==> src/rtl/lwe_decrypt_core_if.sv <==
// Handshake bundle between the ciphertext/key read path and the LWE decryption core.
// Noise monitor signals exist only when LWE_DECRYPT_NOISE_MON_EN is defined.
interface lwe_decrypt_core_if #(
  parameter int PLAINTEXT_WIDTH  = 6,
  parameter int CIPHERTEXT_WIDTH = 10
) ();
  logic                        start;
  logic                        in_valid;
  logic                        in_ready;
  logic [CIPHERTEXT_WIDTH-1:0] in_a;
  logic [CIPHERTEXT_WIDTH-1:0] in_s;
  logic                        out_valid;
  logic                        out_ready;
  logic [PLAINTEXT_WIDTH-1:0]  out_data;
  logic                        busy;
`ifdef LWE_DECRYPT_NOISE_MON_EN
  logic [CIPHERTEXT_WIDTH-PLAINTEXT_WIDTH:0] noise_out;
  logic                                      noise_warn;

  modport master (
    output start, in_valid, in_a, in_s, out_ready,
    input  in_ready, out_valid, out_data, busy, noise_out, noise_warn
  );
  modport slave (
    input  start, in_valid, in_a, in_s, out_ready,
    output in_ready, out_valid, out_data, busy, noise_out, noise_warn
  );
`else
  modport master (
    output start, in_valid, in_a, in_s, out_ready,
    input  in_ready, out_valid, out_data, busy
  );
  modport slave (
    input  start, in_valid, in_a, in_s, out_ready,
    output in_ready, out_valid, out_data, busy
  );
`endif
endinterface

==> src/rtl/lwe_decrypt_core.sv <==
// Streaming LWE decryption: plaintext = round_p(b - <a,s> mod q), valid/ready result.
// Optional noise monitor (noise_out/noise_warn) enabled by LWE_DECRYPT_NOISE_MON_EN.
//
// state | meaning
// IDLE  | waiting for a start pulse
// ACCUM | accepting DIMENSION (a_i, s_i) beats into acc
// BVAL  | accepting the b beat and rounding the difference
// OUT   | holding the result until out_ready
module lwe_decrypt_core #(
  parameter int PLAINTEXT_MODULUS  = 64,
  parameter int PLAINTEXT_WIDTH    = 6,
  parameter int CIPHERTEXT_MODULUS = 1024,
  parameter int CIPHERTEXT_WIDTH   = 10,
  parameter int DIMENSION          = 10,
  parameter int DIM_WIDTH          = 4
) (
  input logic               clk,
  input logic               rst_n,
  lwe_decrypt_core_if.slave bus
);
  localparam int SHIFT = CIPHERTEXT_WIDTH - PLAINTEXT_WIDTH;
  localparam logic [CIPHERTEXT_WIDTH-1:0] HALF_STEP =
    CIPHERTEXT_WIDTH'(CIPHERTEXT_MODULUS / (2 * PLAINTEXT_MODULUS));
  localparam logic [DIM_WIDTH-1:0] LAST_IDX = DIM_WIDTH'(DIMENSION - 1);

  typedef enum logic [1:0] {IDLE, ACCUM, BVAL, OUT} state_t;

  state_t                      state_q;
  logic [CIPHERTEXT_WIDTH-1:0] acc_q;
  logic [DIM_WIDTH-1:0]        cnt_q;
  logic                        in_ready_q;
  logic                        out_valid_q;
  logic [PLAINTEXT_WIDTH-1:0]  out_data_q;
  logic                        busy_q;

  logic                        in_beat;
  logic [CIPHERTEXT_WIDTH-1:0] prod;
  logic [CIPHERTEXT_WIDTH-1:0] acc_d;
  logic [CIPHERTEXT_WIDTH-1:0] diff;
  logic [PLAINTEXT_WIDTH-1:0]  round_d;

  assign in_beat = bus.in_valid & in_ready_q;
  // Product and sums are kept at CIPHERTEXT_WIDTH so everything wraps mod q.
  assign prod    = bus.in_a * bus.in_s;
  assign acc_d   = acc_q + prod;
  assign diff    = bus.in_a - acc_q;
  assign round_d = PLAINTEXT_WIDTH'((diff + HALF_STEP) >> SHIFT);

`ifdef LWE_DECRYPT_NOISE_MON_EN
  localparam int NW = SHIFT + 1;
  localparam logic [NW-1:0] QUARTER_STEP = NW'(CIPHERTEXT_MODULUS / (4 * PLAINTEXT_MODULUS));

  logic [NW-1:0] noise_q;
  logic          noise_warn_q;
  logic [NW-1:0] noise_d;
  logic [NW-1:0] noise_abs;
  logic          noise_warn_d;

  // Residual always fits in NW signed bits, so truncation is the sign-extended value.
  assign noise_d      = NW'(diff - {round_d, {SHIFT{1'b0}}});
  assign noise_abs    = noise_d[NW-1] ? -noise_d : noise_d;
  assign noise_warn_d = (noise_abs >= QUARTER_STEP);

  assign bus.noise_out  = noise_q;
  assign bus.noise_warn = noise_warn_q;
`endif

  always_ff @(posedge clk) begin
    if (!rst_n) begin
      state_q     <= IDLE;
      acc_q       <= '0;
      cnt_q       <= '0;
      in_ready_q  <= 1'b0;
      out_valid_q <= 1'b0;
      out_data_q  <= '0;
      busy_q      <= 1'b0;
`ifdef LWE_DECRYPT_NOISE_MON_EN
      noise_q      <= '0;
      noise_warn_q <= 1'b0;
`endif
    end else begin
      case (state_q)
        IDLE: begin
          if (bus.start) begin
            state_q    <= ACCUM;
            acc_q      <= '0;
            cnt_q      <= '0;
            busy_q     <= 1'b1;
            in_ready_q <= 1'b1;
          end
        end
        ACCUM: begin
          if (in_beat) begin
            acc_q <= acc_d;
            cnt_q <= cnt_q + DIM_WIDTH'(1);
            if (cnt_q == LAST_IDX) state_q <= BVAL;
          end
        end
        BVAL: begin
          if (in_beat) begin
            out_data_q  <= round_d;
            out_valid_q <= 1'b1;
            in_ready_q  <= 1'b0;
            state_q     <= OUT;
`ifdef LWE_DECRYPT_NOISE_MON_EN
            noise_q      <= noise_d;
            noise_warn_q <= noise_warn_d;
`endif
          end
        end
        OUT: begin
          if (bus.out_ready) begin
            out_valid_q <= 1'b0;
            busy_q      <= 1'b0;
            state_q     <= IDLE;
          end
        end
        default: state_q <= IDLE;
      endcase
    end
  end

  assign bus.in_ready  = in_ready_q;
  assign bus.out_valid = out_valid_q;
  assign bus.out_data  = out_data_q;
  assign bus.busy      = busy_q;
endmodule

==> src/flat_wrapper.sv <==
// flat-port wrapper written by rule: the top's interface ports become plain ports
module lwe_decrypt_core_flat 
#(
  parameter int PLAINTEXT_MODULUS  = 64,
  parameter int PLAINTEXT_WIDTH    = 6,
  parameter int CIPHERTEXT_MODULUS = 1024,
  parameter int CIPHERTEXT_WIDTH   = 10,
  parameter int DIMENSION          = 10,
  parameter int DIM_WIDTH          = 4
)
  (clk, rst_n, bus_start, bus_in_valid, bus_in_a, bus_in_s, bus_out_ready, bus_in_ready, bus_out_valid, bus_out_data, bus_busy);
  lwe_decrypt_core_if #(.PLAINTEXT_WIDTH(PLAINTEXT_WIDTH), .CIPHERTEXT_WIDTH(CIPHERTEXT_WIDTH)) bus_i ();
  input logic clk;
  input logic rst_n;
  input wire logic [$bits(bus_i.start)-1:0] bus_start;
  input wire logic [$bits(bus_i.in_valid)-1:0] bus_in_valid;
  input wire logic [$bits(bus_i.in_a)-1:0] bus_in_a;
  input wire logic [$bits(bus_i.in_s)-1:0] bus_in_s;
  input wire logic [$bits(bus_i.out_ready)-1:0] bus_out_ready;
  output wire logic [$bits(bus_i.in_ready)-1:0] bus_in_ready;
  output wire logic [$bits(bus_i.out_valid)-1:0] bus_out_valid;
  output wire logic [$bits(bus_i.out_data)-1:0] bus_out_data;
  output wire logic [$bits(bus_i.busy)-1:0] bus_busy;
  assign bus_i.start = bus_start;
  assign bus_i.in_valid = bus_in_valid;
  assign bus_i.in_a = bus_in_a;
  assign bus_i.in_s = bus_in_s;
  assign bus_i.out_ready = bus_out_ready;
  assign bus_in_ready = bus_i.in_ready;
  assign bus_out_valid = bus_i.out_valid;
  assign bus_out_data = bus_i.out_data;
  assign bus_busy = bus_i.busy;
  lwe_decrypt_core #(.PLAINTEXT_MODULUS(PLAINTEXT_MODULUS), .PLAINTEXT_WIDTH(PLAINTEXT_WIDTH), .CIPHERTEXT_MODULUS(CIPHERTEXT_MODULUS), .CIPHERTEXT_WIDTH(CIPHERTEXT_WIDTH), .DIMENSION(DIMENSION), .DIM_WIDTH(DIM_WIDTH)) u_core (.clk(clk), .rst_n(rst_n), .bus(bus_i));
endmodule
==> config.mk <==
export PLATFORM = ihp-sg13g2
export DESIGN_NAME = lwe_decrypt_core_flat
export DESIGN_NICKNAME = d
export VERILOG_FILES = /design/src/rtl/lwe_decrypt_core_if.sv /design/src/rtl/lwe_decrypt_core.sv /design/src/flat_wrapper.sv
export SDC_FILE = /design/constraint.sdc
export NUM_CORES = 1
export LEC_CHECK = 0
export BUFFER_PORTS_ARGS = -buffer_cell sg13g2_buf_4
export CORE_MARGIN = 25
export CORE_UTILIZATION = 31
export DETAILED_ROUTE_END_ITERATION = 8
export PLACE_DENSITY = 0.56
export SYNTH_ARGS = -nofsm -noshare
export SYNTH_HDL_FRONTEND = slang
export SYNTH_SLANG_ARGS = --single-unit
==> constraint.sdc <==
create_clock -name clk -period 2.7 [get_ports clk]
set_clock_uncertainty 0.1 [all_clocks]
set_input_delay 0.405 -clock clk [delete_from_list [all_inputs] [get_ports clk]]
set_output_delay 0.405 -clock clk [all_outputs]
set_load 0.02 [all_outputs]
==> ihp-sg13g2_excerpts/config.mk <==
# Excerpt of ihp-sg13g2/config.mk
# A value set with ?= is a default, which the design's own settings replace.
export DONT_USE_CELLS += \
sg13g2_lgcp_1 \
sg13g2_sighold \
sg13g2_slgcp_1 \
sg13g2_dfrbp_2
export IO_PLACER_V ?= Metal2
export IO_PLACER_H ?= Metal3
export CORE_MARGIN ?= 17.5
export PLACE_DENSITY ?= 0.65
export MIN_ROUTING_LAYER    ?= Metal2
export MAX_ROUTING_LAYER    ?= Metal5
==> ihp-sg13g2_excerpts/tech.lef <==
# Excerpt of ihp-sg13g2/lef/sg13g2_tech.lef
LAYER Metal2
  TYPE ROUTING ;
  DIRECTION VERTICAL ;
  PITCH 0.48 ;
  WIDTH 0.20 ;
END Metal2
LAYER Metal3
  TYPE ROUTING ;
  DIRECTION HORIZONTAL ;
  PITCH 0.42 ;
  WIDTH 0.20 ;
END Metal3
LAYER Metal4
  TYPE ROUTING ;
  DIRECTION VERTICAL ;
  PITCH 0.48 ;
  WIDTH 0.20 ;
END Metal4
LAYER Metal5
  TYPE ROUTING ;
  DIRECTION HORIZONTAL ;
  PITCH 0.42 ;
  WIDTH 0.20 ;
END Metal5
# Excerpt of ihp-sg13g2/lef/sg13g2_stdcell.lef
SITE CoreSite
  CLASS CORE ;
  SIZE 0.48 BY 3.78 ;
END CoreSite
==> ihp-sg13g2_excerpts/setRC.tcl <==
# Excerpt of ihp-sg13g2/setRC.tcl
# kohm/um and pF/um, for estimates until the routed wires are extracted.
set_layer_rc -layer Metal2 -resistance 2.53519E-03 -capacitance 1.69121E-04
set_layer_rc -layer Metal3 -resistance 1.54329E-03 -capacitance 1.82832E-04
set_layer_rc -layer Metal4 -resistance 6.31424E-04 -capacitance 1.66454E-04
set_layer_rc -layer Metal5 -resistance 6.84051E-04 -capacitance 8.57431E-05
set_wire_rc -signal -resistance 2.07259E-03 -capacitance 1.73072E-04
set_wire_rc -clock -resistance 2.48603E-03 -capacitance 1.44812E-04
==> ihp-sg13g2_excerpts/cells.lib <==
/* Parts of the Liberty data used for synthesis and timing (excerpt, values as in the source).
   Cells: for some kinds of gate, the type with the most total area after synthesis of the first
   run. Some cells of the worst setup path after layout of the first run are included. Delay tables
   are given for some arcs of that path, cut to the rows and columns near its slews and loads. Where
   several tables fit an arc's edges, the slowest sets its delay; tables that set no delay on this
   path are left out. Other cells, attributes and tables are omitted. */
/* ihp-sg13g2/lib/sg13g2_stdcell_typ_1p20V_25C.lib */
library (sg13g2_stdcell_typ_1p20V_25C) {
  delay_model : table_lookup;
  capacitive_load_unit (1,pf);
  leakage_power_unit : "1pW";
  time_unit : "1ns";
  voltage_unit : "1V";
  input_threshold_pct_fall : 50;
  input_threshold_pct_rise : 50;
  nom_temperature : 25;
  nom_voltage : 1.2;
  output_threshold_pct_fall : 50;
  output_threshold_pct_rise : 50;
  slew_lower_threshold_pct_fall : 20;
  slew_lower_threshold_pct_rise : 20;
  slew_upper_threshold_pct_fall : 80;
  slew_upper_threshold_pct_rise : 80;
  operating_conditions (sg13g2_stdcell_typ_1p20V_25C) {
    process : 1;
    temperature : 25;
    voltage : 1.2;
  }
  lu_table_template (TIMING_DELAY_7x7ds1) {
    variable_1 : input_net_transition;
    variable_2 : total_output_net_capacitance;
  }
  cell (sg13g2_a21o_1) {
    area : 12.7008;
    pin (X) {
      direction : "output";
      function : "((A1*A2)+B1)";
      max_capacitance : 0.3;
      timing () {
        related_pin : "B1";
        timing_sense : positive_unate;
        timing_type : combinational;
        when : "(A1 * !A2)";
        cell_fall (TIMING_DELAY_7x7ds1) {
          index_1 ("0.0966, 0.174");
          index_2 ("0.001, 0.0234, 0.039");
          values ( \
            "0.12255, 0.187535, 0.223801", \
            "0.146158, 0.212662, 0.249121" \
          );
        }
      }
    }
    pin (A1) {
      direction : "input";
      capacitance : 0.00271758;
    }
    pin (A2) {
      direction : "input";
      capacitance : 0.00280734;
    }
    pin (B1) {
      direction : "input";
      capacitance : 0.00263163;
    }
  }
  cell (sg13g2_and3_1) {
    area : 12.7008;
    pin (X) {
      direction : "output";
      function : "(A*B*C)";
      max_capacitance : 0.3;
      timing () {
        related_pin : "A";
        timing_sense : positive_unate;
        timing_type : combinational;
        cell_rise (TIMING_DELAY_7x7ds1) {
          index_1 ("0.0966, 0.174");
          index_2 ("0.001, 0.0234");
          values ( \
            "0.1217, 0.197818", \
            "0.144849, 0.222502" \
          );
        }
      }
    }
    pin (A) {
      direction : "input";
      capacitance : 0.00253572;
    }
    pin (B) {
      direction : "input";
      capacitance : 0.00251441;
    }
    pin (C) {
      direction : "input";
      capacitance : 0.00252248;
    }
  }
  cell (sg13g2_buf_2) {
    area : 9.072;
    pin (X) {
      direction : "output";
      function : "A";
      max_capacitance : 0.6;
      timing () {
        related_pin : "A";
        timing_sense : positive_unate;
        timing_type : combinational;
        cell_rise (TIMING_DELAY_7x7ds1) {
          index_1 ("0.0186, 0.0966");
          index_2 ("0.001, 0.0468, 0.078");
          values ( \
            "0.0560683, 0.126202, 0.169967", \
            "0.0935084, 0.164723, 0.20844" \
          );
        }
      }
    }
    pin (A) {
      direction : "input";
      capacitance : 0.00261926;
    }
  }
  cell (sg13g2_dfrbpq_1) {
    area : 48.9888;
    cell_leakage_power : 510.516;
    pin (Q) {
      direction : "output";
      function : "IQ";
      max_capacitance : 0.3;
    }
    pin (CLK) {
      direction : "input";
      capacitance : 0.00276968;
    }
    pin (D) {
      direction : "input";
      capacitance : 0.00141962;
    }
    pin (RESET_B) {
      direction : "input";
      capacitance : 0.00508666;
    }
    ff (IQ,IQN) {
      clear : "RESET_B'";
      clocked_on : "CLK";
      next_state : "D";
    }
  }
  cell (sg13g2_nand2_1) {
    area : 7.2576;
    cell_leakage_power : 81.2456;
    pin (Y) {
      direction : "output";
      function : "!(A*B)";
      max_capacitance : 0.3;
    }
    pin (A) {
      direction : "input";
      capacitance : 0.00288593;
    }
    pin (B) {
      direction : "input";
      capacitance : 0.00297812;
    }
  }
  cell (sg13g2_o21ai_1) {
    area : 9.072;
    pin (Y) {
      direction : "output";
      function : "!((A1+A2)*B1)";
      max_capacitance : 0.3;
      timing () {
        related_pin : "A2";
        timing_sense : negative_unate;
        timing_type : combinational;
        cell_fall (TIMING_DELAY_7x7ds1) {
          index_1 ("0.0186, 0.0966, 0.174, 0.3294");
          index_2 ("0.001, 0.0234, 0.039");
          values ( \
            "0.0393224, 0.133673, 0.19786", \
            "0.0625656, 0.168741, 0.233757", \
            "0.0752713, 0.197652, 0.26575", \
            "0.0903018, 0.244209, 0.320506" \
          );
        }
      }
    }
    pin (A1) {
      direction : "input";
      capacitance : 0.00337155;
    }
    pin (A2) {
      direction : "input";
      capacitance : 0.0033406;
    }
    pin (B1) {
      direction : "input";
      capacitance : 0.00320963;
    }
  }
  cell (sg13g2_or2_1) {
    area : 9.072;
    pin (X) {
      direction : "output";
      function : "(A+B)";
      max_capacitance : 0.3;
      timing () {
        related_pin : "B";
        timing_sense : positive_unate;
        timing_type : combinational;
        cell_rise (TIMING_DELAY_7x7ds1) {
          index_1 ("0.0186, 0.0966");
          index_2 ("0.001, 0.0234");
          values ( \
            "0.0521907, 0.117816", \
            "0.0863646, 0.152687" \
          );
        }
      }
    }
    pin (A) {
      direction : "input";
      capacitance : 0.00246875;
    }
    pin (B) {
      direction : "input";
      capacitance : 0.00229712;
    }
  }
  cell (sg13g2_xnor2_1) {
    area : 14.5152;
    cell_leakage_power : 194.767;
    pin (Y) {
      direction : "output";
      function : "!(A^B)";
      max_capacitance : 0.3;
      timing () {
        related_pin : "A";
        timing_sense : non_unate;
        timing_type : combinational;
        cell_fall (TIMING_DELAY_7x7ds1) {
          index_1 ("0.0966, 0.174");
          index_2 ("0.001, 0.0234");
          values ( \
            "0.0771565, 0.180533", \
            "0.0959418, 0.212407" \
          );
        }
      }
    }
    pin (A) {
      direction : "input";
      capacitance : 0.00562179;
    }
    pin (B) {
      direction : "input";
      capacitance : 0.00508831;
    }
  }
}
# --- The excerpt's cells in the synthesized netlist of the first run ---
synth_cell_usage:
  columns: ["cell", "n", "area_um2"]
  rows:
  - ["dfrbpq_1", 25, 1224.7]
  - ["xnor2_1", 84, 1219.3]
  - ["nand2_1", 88, 638.7]
  - ["o21ai_1", 47, 426.4]
  - ["a21o_1", 12, 152.4]
  - ["or2_1", 9, 81.6]
  - ["and3_1", 5, 63.5]
  - ["buf_2", 3, 27.2]
  - ["types not in the excerpt (28)", 296, 3161.9]
  - ["total", 569, 6995.8]

# --- Cell delays on the worst setup path of the routed design of the first run ---
# Extracted parasitics: loads include the wires, and delays are computed at the effective capacitance, not at the whole load.
layout_path_start:
  kind: "input to register"
  port_arrival_ns: 0.4050
layout_path_arcs:
  columns: ["cell", "pins", "edge_in_out", "wire_delay_in_ns", "in_slew_ns", "fanout", "load_pF", "cell_delay_ns"]
  rows:
  - ["buf_4", "A to X", "rise to rise", 0.0001, 0.0002, 4, 0.0171, 0.0740]
  - ["buf_2", "A to X", "rise to rise", 0.0002, 0.0328, 8, 0.0334, 0.1124]
  - ["nand4_1", "C to Y", "rise to fall", 0.0002, 0.0771, 1, 0.0071, 0.1475]
  - ["a21oi_2", "A2 to Y", "fall to rise", 0.0000, 0.1135, 3, 0.0136, 0.1212]
  - ["xnor2_1", "A to Y", "rise to rise", 0.0001, 0.0862, 1, 0.0058, 0.1144]
  - ["xnor2_1", "B to Y", "rise to rise", 0.0000, 0.0827, 2, 0.0103, 0.1282]
  - ["xnor2_1", "A to Y", "rise to fall", 0.0001, 0.1169, 4, 0.0182, 0.1641]
  - ["a21o_1", "B1 to X", "fall to fall", 0.0001, 0.1280, 2, 0.0086, 0.1545]
  - ["a221oi_1", "B1 to Y", "fall to rise", 0.0001, 0.0441, 2, 0.0085, 0.1715]
  - ["and3_1", "A to X", "rise to rise", 0.0001, 0.1712, 2, 0.0073, 0.1658]
  - ["or2_1", "B to X", "rise to rise", 0.0001, 0.0503, 4, 0.0182, 0.1166]
  - ["a22oi_1", "A2 to Y", "rise to fall", 0.0001, 0.0822, 1, 0.0046, 0.0890]
  - ["o21ai_1", "A1 to Y", "fall to rise", 0.0000, 0.0706, 3, 0.0112, 0.1585]
  - ["o21ai_1", "A2 to Y", "rise to fall", 0.0001, 0.1426, 1, 0.0075, 0.1038]
  - ["xnor2_1", "B to Y", "fall to fall", 0.0001, 0.0671, 1, 0.0049, 0.1081]
  - ["o21ai_1", "A1 to Y", "fall to rise", 0.0000, 0.0537, 1, 0.0018, 0.0853]
layout_path_end:
  arrival_ns: 2.4215
  t_required_ns: 2.6218
  slack_ns: 0.2003

==> results.sh, run 1 <==
export IMPL_place_gp_congestion=0.493
export IMPL_drive_gt1_frac=0.0902
export IMPL_max_cap_violations=0
export IMPL_placementRows=39
export IMPL_cp_start_kind="input port"
export IMPL_tns_ns=0
export IMPL_status="completed"
export IMPL_ys_seq_elements=25
export IMPL_n_tap_cell=0
export IMPL_viasPerCell=5.86
export IMPL_final_cells=643
export IMPL_port_buffers=33
export IMPL_rsz0062_at_grt="false"
export IMPL_drv_slew=0
export IMPL_finalHoldViolations=0
export IMPL_ioPinCount=34
export IMPL_cts_root_buf="buf_8"
export IMPL_netlist_area_leader_share=0.175
export IMPL_routed_wl_mm=13.6
export IMPL_crit_type="in2reg"
export IMPL_end_kind="register"
export IMPL_setup_viol=0
export IMPL_synthCells=569
export IMPL_clkSinkCount=25
export IMPL_die_y_um=200
export IMPL_remaining_drc_errors=0
export IMPL_ant_nets=0
export IMPL_fmax_ghz=0.400
export IMPL_ir_worst_vdd_mv=1.58
export IMPL_tightest_slew_ns=0.284
export IMPL_relSlewSlack=0.887
export IMPL_wl_per_cell_um=21.2
export IMPL_drt_iter0_drc=150
export IMPL_hold_class="reg2reg"
export IMPL_p_leak_nw=935
export IMPL_synth_distinct_cells=36
export IMPL_p_per_area_mw_per_mm2=191
export IMPL_drt_pass1_iter_count=4
export IMPL_worstSkewPairLatency_ns=0.15
export IMPL_diodes=0
export IMPL_ys_seq_area_frac=0.175
export IMPL_drv_fanout=0
export IMPL_grt_antenna_before_repair=0
export IMPL_period_needed_ns=2.50
export IMPL_dp_hpwl_mm=11.2
export IMPL_cts_tree="done"
export IMPL_coreArea_mm2=0.0221
export IMPL_gr_total_overflow=0
export IMPL_grt_pass1_wl_mm=21.9
export IMPL_grt_max_degree=9
export IMPL_synth_avg_cell_area_um2=12.3
export IMPL_path_max_fanout=8
export IMPL_cts_max_level=2
export IMPL_die_w_um=200
export IMPL_initial_core_util=0.317
export IMPL_cp_required_ns=2.62
export IMPL_area_growth_syn_to_layout_pct=7.37
export IMPL_syn_area_mm2=0.00700
export IMPL_finalCritPeriodShare=0.926
export IMPL_worst_endpoint_arrival_ns=2.42
export IMPL_cts_buffers_inserted=5
export IMPL_path_clk_slew_ns=0.03
export IMPL_die_area_mm2=0.0401
export IMPL_grt_pass1_vias=3718
export IMPL_placed_cells=627
export IMPL_num_vias=3770
export IMPL_clock_path_buffers=2
export IMPL_synth_largest_area_cell="dfrbpq_1"
export IMPL_synth_top_cells_by_area="dfrbpq_1 18%, xnor2_1 17%, nand2_1 9.1%"
export IMPL_grt_usage=0.0452
export IMPL_num_nets_final=667
export IMPL_ys_warn_count=1
-- cell families (layout without fill, tap and decap cells) --
kind of cell,Yosys count,in the layout,share of synthesized area
flops,25,25,0.175
buf+inv,63,113,0.115
simple gates,245,245,0.297
mux,3,3,0.00778
other cells,1,25,0.00104
compound gates,124,124,0.180
xor+xnor,108,108,0.224
-- report_power, final --
group          total (mW)  switching, mW  internal [mW]
combinational       0.680          0.365          0.314
sequential          0.518        0.00652          0.511
clock               0.238         0.0970          0.140
total                1.44          0.469          0.966
-- metrics by stage --
step | setup slack, ns | instance area, µm² | power (mW) | util | hold slack (ns)
floorplan | 0.328 | 7170 | 1.09 | - | 0.199
global route | 0.00910 | 7510 | 1.53 | 0.340 | 0.242
CTS | 0.196 | 7440 | 1.43 | 0.337 | 0.219
detailed placement | 0.0315 | 7310 | 1.18 | 0.331 | 0.212
global placement | 0.128 | 7310 | 1.17 | 0.331 | 0.205
finish | 0.200 | 7510 | 1.44 | 0.340 | 0.216
-- critical path, cell delays in order --
cell	delay (ns)
buf_4	0.07
buf_2	0.11
nand4_1	0.15
a21oi_2	0.12
xnor2_1	0.11
xnor2_1	0.13
xnor2_1	0.16
a21o_1	0.15
a221oi_1	0.17
and3_1	0.17
or2_1	0.12
a22oi_1	0.09
o21ai_1	0.16
o21ai_1	0.10
xnor2_1	0.11
o21ai_1	0.09
-- cells in the mapped netlist, drive strengths merged --
master,number
nand3,16
nand3b,3
inv,16
buf,47
a21o,12
nand2b,18
a22oi,15
a221oi,10
or2,9
nor2b,16
nor3,9
xor2,24
nor2,50
dfrbpq,25
xnor2,84
mux2,3
and3,5
and2,10
or3,1
nand2,90
tiehi,1
a21oi,40
nor4,4
nand4,12
and4,2
o21ai,47
-- repair_timing --
action	4_1_cts	5_1_grt
resized for setup	0	3
hold buffers	0	0
setup endpoints to repair	0	3
setup buffers	0	8
-- sequential cells by signal, summed over array words and instances (netlist names) --
| register | flops |
|---|---|
| u_core.acc_q | 10 |
| u_core.bus.out_data | 6 |
| u_core.cnt_q | 4 |
| u_core.state_q | 2 |
| u_core.bus.busy | 1 |
| u_core.bus.in_ready | 1 |
| u_core.bus.out_valid | 1 |
-- cell type report --
class                           instances  area [µm²]
Tie cell                               25         181
Inverter                               16        87.1
Sequential cell                        25        1220
Timing Repair Buffer                   89         918
Clock inverter                          3        16.3
Multi-Input combinational cell        480        4970
Clock buffer                            5         118
Fill cell                            1507       14600
-- layer usage --
| layer | wire (µm) | share of wire | global-route usage |
|---|---|---|---|
| Metal4 | 322 | 0.024 | 0 |
| Metal2 | 8050 | 0.59 | 0.122 |
| Metal3 | 5250 | 0.39 | 0.0650 |
| Metal5 | 0 | 0 | 0 |
-- final timing paths --
check / slack (ns) / cells after the start / from / to
max: 0.20 / 16 / bus_in_s[3] / u_core.acc_q[9]$_SDFFE_PN0P_
min: 0.22 / 2 / u_core.bus.out_valid$_SDFFE_PN0P_ / u_core.bus.out_valid$_SDFFE_PN0P_
max reg2reg: 0.49 / 15 / u_core.acc_q[0]$_SDFFE_PN0P_ / u_core.bus.out_data[4]$_SDFFE_PN0P_
min reg2reg: 0.22 / 2 / u_core.bus.out_valid$_SDFFE_PN0P_ / u_core.bus.out_valid$_SDFFE_PN0P_
-- cells in the final DEF (no fill, tap or decap), types with 19 or more instances in the layout --
master    synthesis  final
a21oi_1          38     38
buf_1            28     46
buf_4             5     33
dfrbpq_1         25     25
inv_1            16     19
nand2_1          88     88
nor2_1           48     48
o21ai_1          47     47
tiehi             1     25
xnor2_1          84     84
xor2_1           24     24
Power figures use the tool's default switching activity.
==> inputs of run 2 (changes only) <==
--- a/config.mk
+++ b/config.mk
@@ -6,10 +6,13 @@
 export NUM_CORES = 1
 export LEC_CHECK = 0
 export BUFFER_PORTS_ARGS = -buffer_cell sg13g2_buf_4
+export CELL_PAD_IN_SITES_DETAIL_PLACEMENT = 0
+export CELL_PAD_IN_SITES_GLOBAL_PLACEMENT = 1
+export CORE_ASPECT_RATIO = 0.75
 export CORE_MARGIN = 25
 export CORE_UTILIZATION = 31
 export DETAILED_ROUTE_END_ITERATION = 8
-export PLACE_DENSITY = 0.56
+export PLACE_DENSITY = 0.67
 export SYNTH_ARGS = -nofsm -noshare
 export SYNTH_HDL_FRONTEND = slang
 export SYNTH_SLANG_ARGS = --single-unit
==> run 2 against run 1 <==
Sequential cell count stayed put; via count decreased by 4.3%; sequential share of layout area about the same; global-route usage shrank 0.15 points; register-to-register slack improved by 0.02 ns; critical endpoint is now u_core.acc_q[8]$_SDFFE_PN0P_; largest cell class unchanged.
==> results.sh, run 2 (synthesis results as in run 1) <==
export IMPL_die_area_mm2=0.0402
export IMPL_max_stage_delay_ns=0.25
export IMPL_final_cell_mix="88 x nand2_1, 84 x xnor2_1, 48 x nor2_1, 47 x o21ai_1, 43 x buf_1"
export IMPL_clkSinkCount=25
export IMPL_ioPinCount=34
export IMPL_wl_metal4_um=118
export IMPL_remaining_drc_errors=0
export IMPL_drt_pass1_iter_count=4
export IMPL_worstSkewPairLatency_ns=0.14
export IMPL_gr_total_overflow=0
export IMPL_cts_tree="done"
export IMPL_setup_viol=0
export IMPL_reg2reg_depth=14
export IMPL_nFillCells=1533
export IMPL_grt_max_degree=9
export IMPL_placementRows=34
export IMPL_fmax_ghz=0.397
export IMPL_crit_path_end="u_core.acc_q[8]$_SDFFE_PN0P_"
export IMPL_period_needed_ns=2.52
export IMPL_worst_path_max_delay_cell="xor2_1"
export IMPL_worst_path_buf_inv=3
export IMPL_path_clk_slew_ns=0.03
export IMPL_r2r_end="u_core.bus.out_data[5]$_SDFFE_PN0P_"
export IMPL_viasPerCell=5.65
export IMPL_ir_worst_vdd_mv=2.54
export IMPL_cp_depth=16
export IMPL_num_nets_final=663
export IMPL_grt_pass1_vias=3765
export IMPL_initial_core_util=0.315
export IMPL_n_tap_cell=0
export IMPL_cts_root_buf="buf_8"
export IMPL_grt_pass1_wl_mm=21.9
export IMPL_p_leak_nw=940
export IMPL_max_cap_violations=0
export IMPL_end_kind="register"
export IMPL_die_w_um=223
export IMPL_cts_buffers_inserted=5
export IMPL_clock_path_buffers=2
export IMPL_grt_usage=0.0437
export IMPL_use_metal2=0.107
export IMPL_layout_commonest_cell="nand2_1"
export IMPL_regMostFlops="u_core.acc_q"
export IMPL_drv_fanout=0
export IMPL_worst_endpoint_arrival_ns=2.42
export IMPL_grt_util_metal3=0.0712
export IMPL_top_usage_layer="Metal2"
export IMPL_critical_path_top_delay_family="simple AND/OR/NAND/NOR gates"
export IMPL_dr_wl_metal3_mm=5.73
export IMPL_place_gp_congestion=0.442
export IMPL_dp_hpwl_mm=11.3
export IMPL_crit_type="in2reg"
export IMPL_die_y_um=180
export IMPL_cp_start_kind="input port"
export IMPL_tightest_slew_ns=0.270
export IMPL_wl_per_cell_um=20.8
export IMPL_ff_latch_area_mm2=0.00122
export IMPL_cp_cell_sequence="buf_4 -> buf_4 -> a22oi_1 -> o21ai_1 -> xnor2_1 -> xnor2_1 -> xor2_1 -> nor2b_1 -> o21ai_1 -> and3_1 -> or2_1 -> a22oi_1 -> o21ai_1 -> buf_1 -> and3_1 -> nor4_1"
export IMPL_coreArea_mm2=0.0222
export IMPL_p_per_area_mw_per_mm2=190
export IMPL_gr_usage_metal4=0
export IMPL_area_growth_syn_to_layout_pct=7.31
export IMPL_largest_reg_flops=10
export IMPL_drt_metal2_wl_mm=7.45
export IMPL_hold_class="reg2reg"
export IMPL_path_max_fanout=7
export IMPL_r2r_slack_ns=0.51
export IMPL_cts_max_level=2
export IMPL_drt_iter0_drc=165
export IMPL_cp_required_ns=2.60
export IMPL_grt_antenna_before_repair=0
export IMPL_routed_wl_mm=13.3
export IMPL_startpoint="bus_in_s[3]"
export IMPL_status="completed"
export IMPL_fin_area_mm2=0.00751
export IMPL_place_area_mm2=0.00732
export IMPL_path_common_cell="o21ai_1"
export IMPL_port_buffers=33
export IMPL_relSlewSlack=0.892
export IMPL_drv_slew=0
export IMPL_reg2reg_from="u_core.acc_q[1]$_SDFFE_PN0P_"
export IMPL_finalHoldViolations=0
export IMPL_finalCritPeriodShare=0.934
export IMPL_multi_input_area_mm2=0.00496
export IMPL_ant_nets=0
export IMPL_num_vias=3608
export IMPL_drive_gt1_frac=0.0876
export IMPL_diodes=0
export IMPL_hold_slack_ns=0.223
==> run 2: cell types whose count changed in the layout (fill, tap and decap cells not counted) <==
| cell | before | now |
|---|---|---|
| buf_2 | 9 | 4 |
| buf_1 | 46 | 43 |
| buf_4 | 33 | 36 |
| nor2b_1 | 15 | 16 |
| nor2b_2 | 1 | 0 |
| buf_8 | 6 | 7 |
==> run 2: worst min-delay path, cell delays in order, from the launching register on <==
cell	delay [ns]
dfrbpq_1	0.19
a21oi_1	0.07
nor2_1	0.03
==> run 2: where the power goes <==
group / total, mW / internal, mW / switching, mW
Combinational: 0.671 / 0.309 / 0.362
Sequential: 0.518 / 0.511 / 0.00672
Clock: 0.237 / 0.140 / 0.0959
==> run 2: how the worst min path moves through the flow <==
stage,start,end,slack (ns),cells past startpoint
finish,u_core.bus.out_valid$_SDFFE_PN0P_,u_core.bus.out_valid$_SDFFE_PN0P_,0.22,2
global route,u_core.bus.busy$_SDFFE_PN0P_,u_core.bus.busy$_SDFFE_PN0P_,0.24,2
CTS,u_core.bus.busy$_SDFFE_PN0P_,u_core.bus.busy$_SDFFE_PN0P_,0.22,2
detailed placement,u_core.bus.busy$_SDFFE_PN0P_,u_core.bus.busy$_SDFFE_PN0P_,0.21,2
global placement,u_core.bus.busy$_SDFFE_PN0P_,u_core.bus.busy$_SDFFE_PN0P_,0.21,2
floorplan,u_core.acc_q[9]$_SDFFE_PN0P_,u_core.acc_q[9]$_SDFFE_PN0P_,0.20,2
==> run 2: layer usage <==
layer / part of all wire / vias up
Metal5: 0 / -
Metal4: 0.0089 / 0
Metal3: 0.43 / 26
Metal2: 0.56 / 1554
Metal1: - / 2028
==> run 2: layout make-up <==
type	instances	share of cell area
Clock buffer	5	0.0157
Timing Repair Buffer	85	0.122
Multi-Input combinational cell	480	0.661
Inverter	16	0.0116
Sequential cell	25	0.163
Tie cell	25	0.0242
Clock inverter	3	0.00217
==> run 2: per-stage QoR <==
stage | setup slack (ns) | power, mW | TNS (ns) | std cells | util
after floorplan | 0.328 | 1.09 | 0 | 593 | -
after global placement | 0.108 | 1.18 | 0 | 625 | 0.330
after detailed placement | 0.0410 | 1.19 | 0 | 625 | 0.330
after CTS | 0.184 | 1.43 | 0 | 633 | 0.336
after global routing | -0.00252 | 1.53 | -0.00252 | 639 | 0.338
final | 0.179 | 1.43 | 0 | 639 | 0.338
==> run 2: timing repair <==
| item | in CTS | in global routing |
|---|---|---|
| setup buffers | 0 | 6 |
| setup endpoints to repair | 0 | 4 |
| gates resized for setup | 0 | 1 |
| hold buffers | 0 | 0 |
==> inputs of run 3 (changes only) <==
--- a/config.mk
+++ b/config.mk
@@ -6,13 +6,14 @@
 export NUM_CORES = 1
 export LEC_CHECK = 0
 export BUFFER_PORTS_ARGS = -buffer_cell sg13g2_buf_4
+export CAP_MARGIN = 40
 export CELL_PAD_IN_SITES_DETAIL_PLACEMENT = 0
 export CELL_PAD_IN_SITES_GLOBAL_PLACEMENT = 1
 export CORE_ASPECT_RATIO = 0.75
-export CORE_MARGIN = 25
-export CORE_UTILIZATION = 31
+export CORE_MARGIN = 18
+export CORE_UTILIZATION = 48
 export DETAILED_ROUTE_END_ITERATION = 8
-export PLACE_DENSITY = 0.67
+export PLACE_DENSITY = 0.93
 export SYNTH_ARGS = -nofsm -noshare
 export SYNTH_HDL_FRONTEND = slang
 export SYNTH_SLANG_ARGS = --single-unit
==> run 3 against run 2 <==
Non-clock buffer count up 3; register-to-register slack worse by 0.03 ns; die area down 39%; cell count grew 0.47%; global-route usage up 2.6 points; combinational power grew 1%; clock power shrank 2%; first-iteration DRC count up 21%; hold slack better by 0.0055 ns; clock-buffer cell count unchanged; critical path depth increased by 1; critical endpoint is now u_core.acc_q[9]$_SDFFE_PN0P_; largest cell class unchanged.
==> results.sh, run 3 (synthesis results as in run 1) <==
export IMPL_cts_max_level=2
export IMPL_finalCritPeriodShare=0.962
export IMPL_fin_area_mm2=0.00751
export IMPL_status="completed"
export IMPL_final_cell_mix="88 x nand2_1, 84 x xnor2_1, 48 x nor2_1, 47 x o21ai_1, 45 x buf_1"
export IMPL_relSlewSlack=0.886
export IMPL_hold_class="reg2reg"
export IMPL_num_nets_final=666
export IMPL_cp_start_kind="input port"
export IMPL_gr_total_overflow=0
export IMPL_total_power_mw=1.43
export IMPL_place_area_mm2=0.00727
export IMPL_die_w_um=175
export IMPL_cts_root_buf="buf_8"
export IMPL_die_area_mm2=0.0247
export IMPL_drv_fanout=0
export IMPL_drt_iter0_drc=199
export IMPL_area_growth_syn_to_layout_pct=7.29
export IMPL_fin_util=0.530
export IMPL_grt_antenna_before_repair=0
export IMPL_worst_endpoint_arrival_ns=2.52
export IMPL_placementRows=27
export IMPL_port_buffers=33
export IMPL_grt_pass1_vias=3680
export IMPL_grt_usage=0.0700
export IMPL_hold_slack_ns=0.229
export IMPL_viasPerCell=5.80
export IMPL_drive_gt1_frac=0.0903
export IMPL_ant_nets=0
export IMPL_initial_core_util=0.494
export IMPL_routed_wl_mm=12.8
export IMPL_wl_per_cell_um=19.9
export IMPL_whs_path_depth=2
export IMPL_clock_path_buffers=2
export IMPL_coreArea_mm2=0.0142
export IMPL_p_per_area_mw_per_mm2=191
export IMPL_layout_commonest_cell="nand2_1"
export IMPL_num_vias=3724
export IMPL_reg2reg_depth=14
export IMPL_cts_tree="done"
export IMPL_ioPinCount=34
export IMPL_grt_max_degree=9
export IMPL_wl_metal4_um=322
export IMPL_grt_pass1_wl_mm=21.1
export IMPL_clkSinkCount=25
export IMPL_worstSkewPairLatency_ns=0.14
export IMPL_p_leak_nw=445
export IMPL_fmax_ghz=0.385
export IMPL_path_clk_slew_ns=0.03
export IMPL_finalHoldViolations=0
export IMPL_drt_metal2_wl_mm=7.10
export IMPL_tightest_slew_ns=0.286
export IMPL_setup_viol=0
export IMPL_tns_ns=0
export IMPL_cp_required_ns=2.62
export IMPL_place_gp_congestion=0.442
export IMPL_worst_slack_ns=0.102
export IMPL_die_y_um=141
export IMPL_dp_hpwl_mm=10.6
export IMPL_drt_pass1_iter_count=4
export IMPL_path_max_fanout=7
export IMPL_cts_buffers_inserted=5
export IMPL_placed_cells=622
export IMPL_largest_reg_flops=10
export IMPL_diodes=0
export IMPL_period_needed_ns=2.60
export IMPL_n_tap_cell=0
export IMPL_regMostFlops="u_core.acc_q"
export IMPL_final_cells=642
export IMPL_crit_type="in2reg"
export IMPL_ir_worst_vdd_mv=5.38
export IMPL_dr_wl_metal3_mm=5.36
export IMPL_dp_worst_setup_slack_ns=-0.0409
export IMPL_end_kind="register"
export IMPL_drv_slew=0
export IMPL_max_cap_violations=0
export IMPL_remaining_drc_errors=0
==> run 3: cell count changes in the layout (fill, tap and decap cells not counted) <==
| cell | previous run | this run |
|---|---|---|
| buf_2 | 4 | 9 |
| a21oi_2 | 2 | 3 |
| buf_4 | 36 | 33 |
| buf_8 | 7 | 6 |
| buf_1 | 43 | 45 |
| a21oi_1 | 38 | 37 |
==> run 3: routing by layer <==
metal	vias up	GRT usage	share of wire
Metal4	0	0	0.025
Metal5	-	0	0
Metal1	2032	-	-
Metal2	1613	0.182	0.56
Metal3	79	0.107	0.42
==> run 3: final timing paths <==
check | startpoint | to | slack (ns)
worst min-delay path | u_core.bus.out_valid$_SDFFE_PN0P_ | u_core.bus.out_valid$_SDFFE_PN0P_ | 0.23
worst min register to register | u_core.bus.out_valid$_SDFFE_PN0P_ | u_core.bus.out_valid$_SDFFE_PN0P_ | 0.23
worst max-delay path | bus_in_a[1] | u_core.acc_q[9]$_SDFFE_PN0P_ | 0.10
worst max register to register | u_core.acc_q[1]$_SDFFE_PN0P_ | u_core.bus.out_data[5]$_SDFFE_PN0P_ | 0.48
==> run 3: final cells by class <==
cell class	count	area (µm²)
Inverter	16	87.1
Clock inverter	3	16.3
Multi-Input combinational cell	480	4970
Tie cell	25	181
Timing Repair Buffer	88	911
Sequential cell	25	1220
Clock buffer	5	118
Fill cell	872	6650
==> run 3: repair_timing <==
action,in CTS,in global routing
gates resized for setup,0,1
endpoints found under the hold margin,0,0
endpoints found under the setup margin,0,2
hold buffers,0,0
setup buffers,0,12
==> run 3: critical path: stages <==
cell and delay [ns]:
buf_4 0.09, nand4_1 0.20, a221oi_1 0.23, a221oi_1 0.08, buf_2 0.12, xor2_1 0.12, buf_2 0.11, and3_1 0.08
nor4_1 0.20, xor2_1 0.14, nor2_2 0.14, nand2b_2 0.06, a22oi_1 0.09, o21ai_1 0.12, o21ai_1 0.15, xnor2_1 0.12
o21ai_1 0.08
==> run 3: power breakdown <==
part	switching, mW	internal (mW)
Sequential	0.00656	0.511
Clock	0.0921	0.140
Combinational	0.366	0.315
Total	0.464	0.967
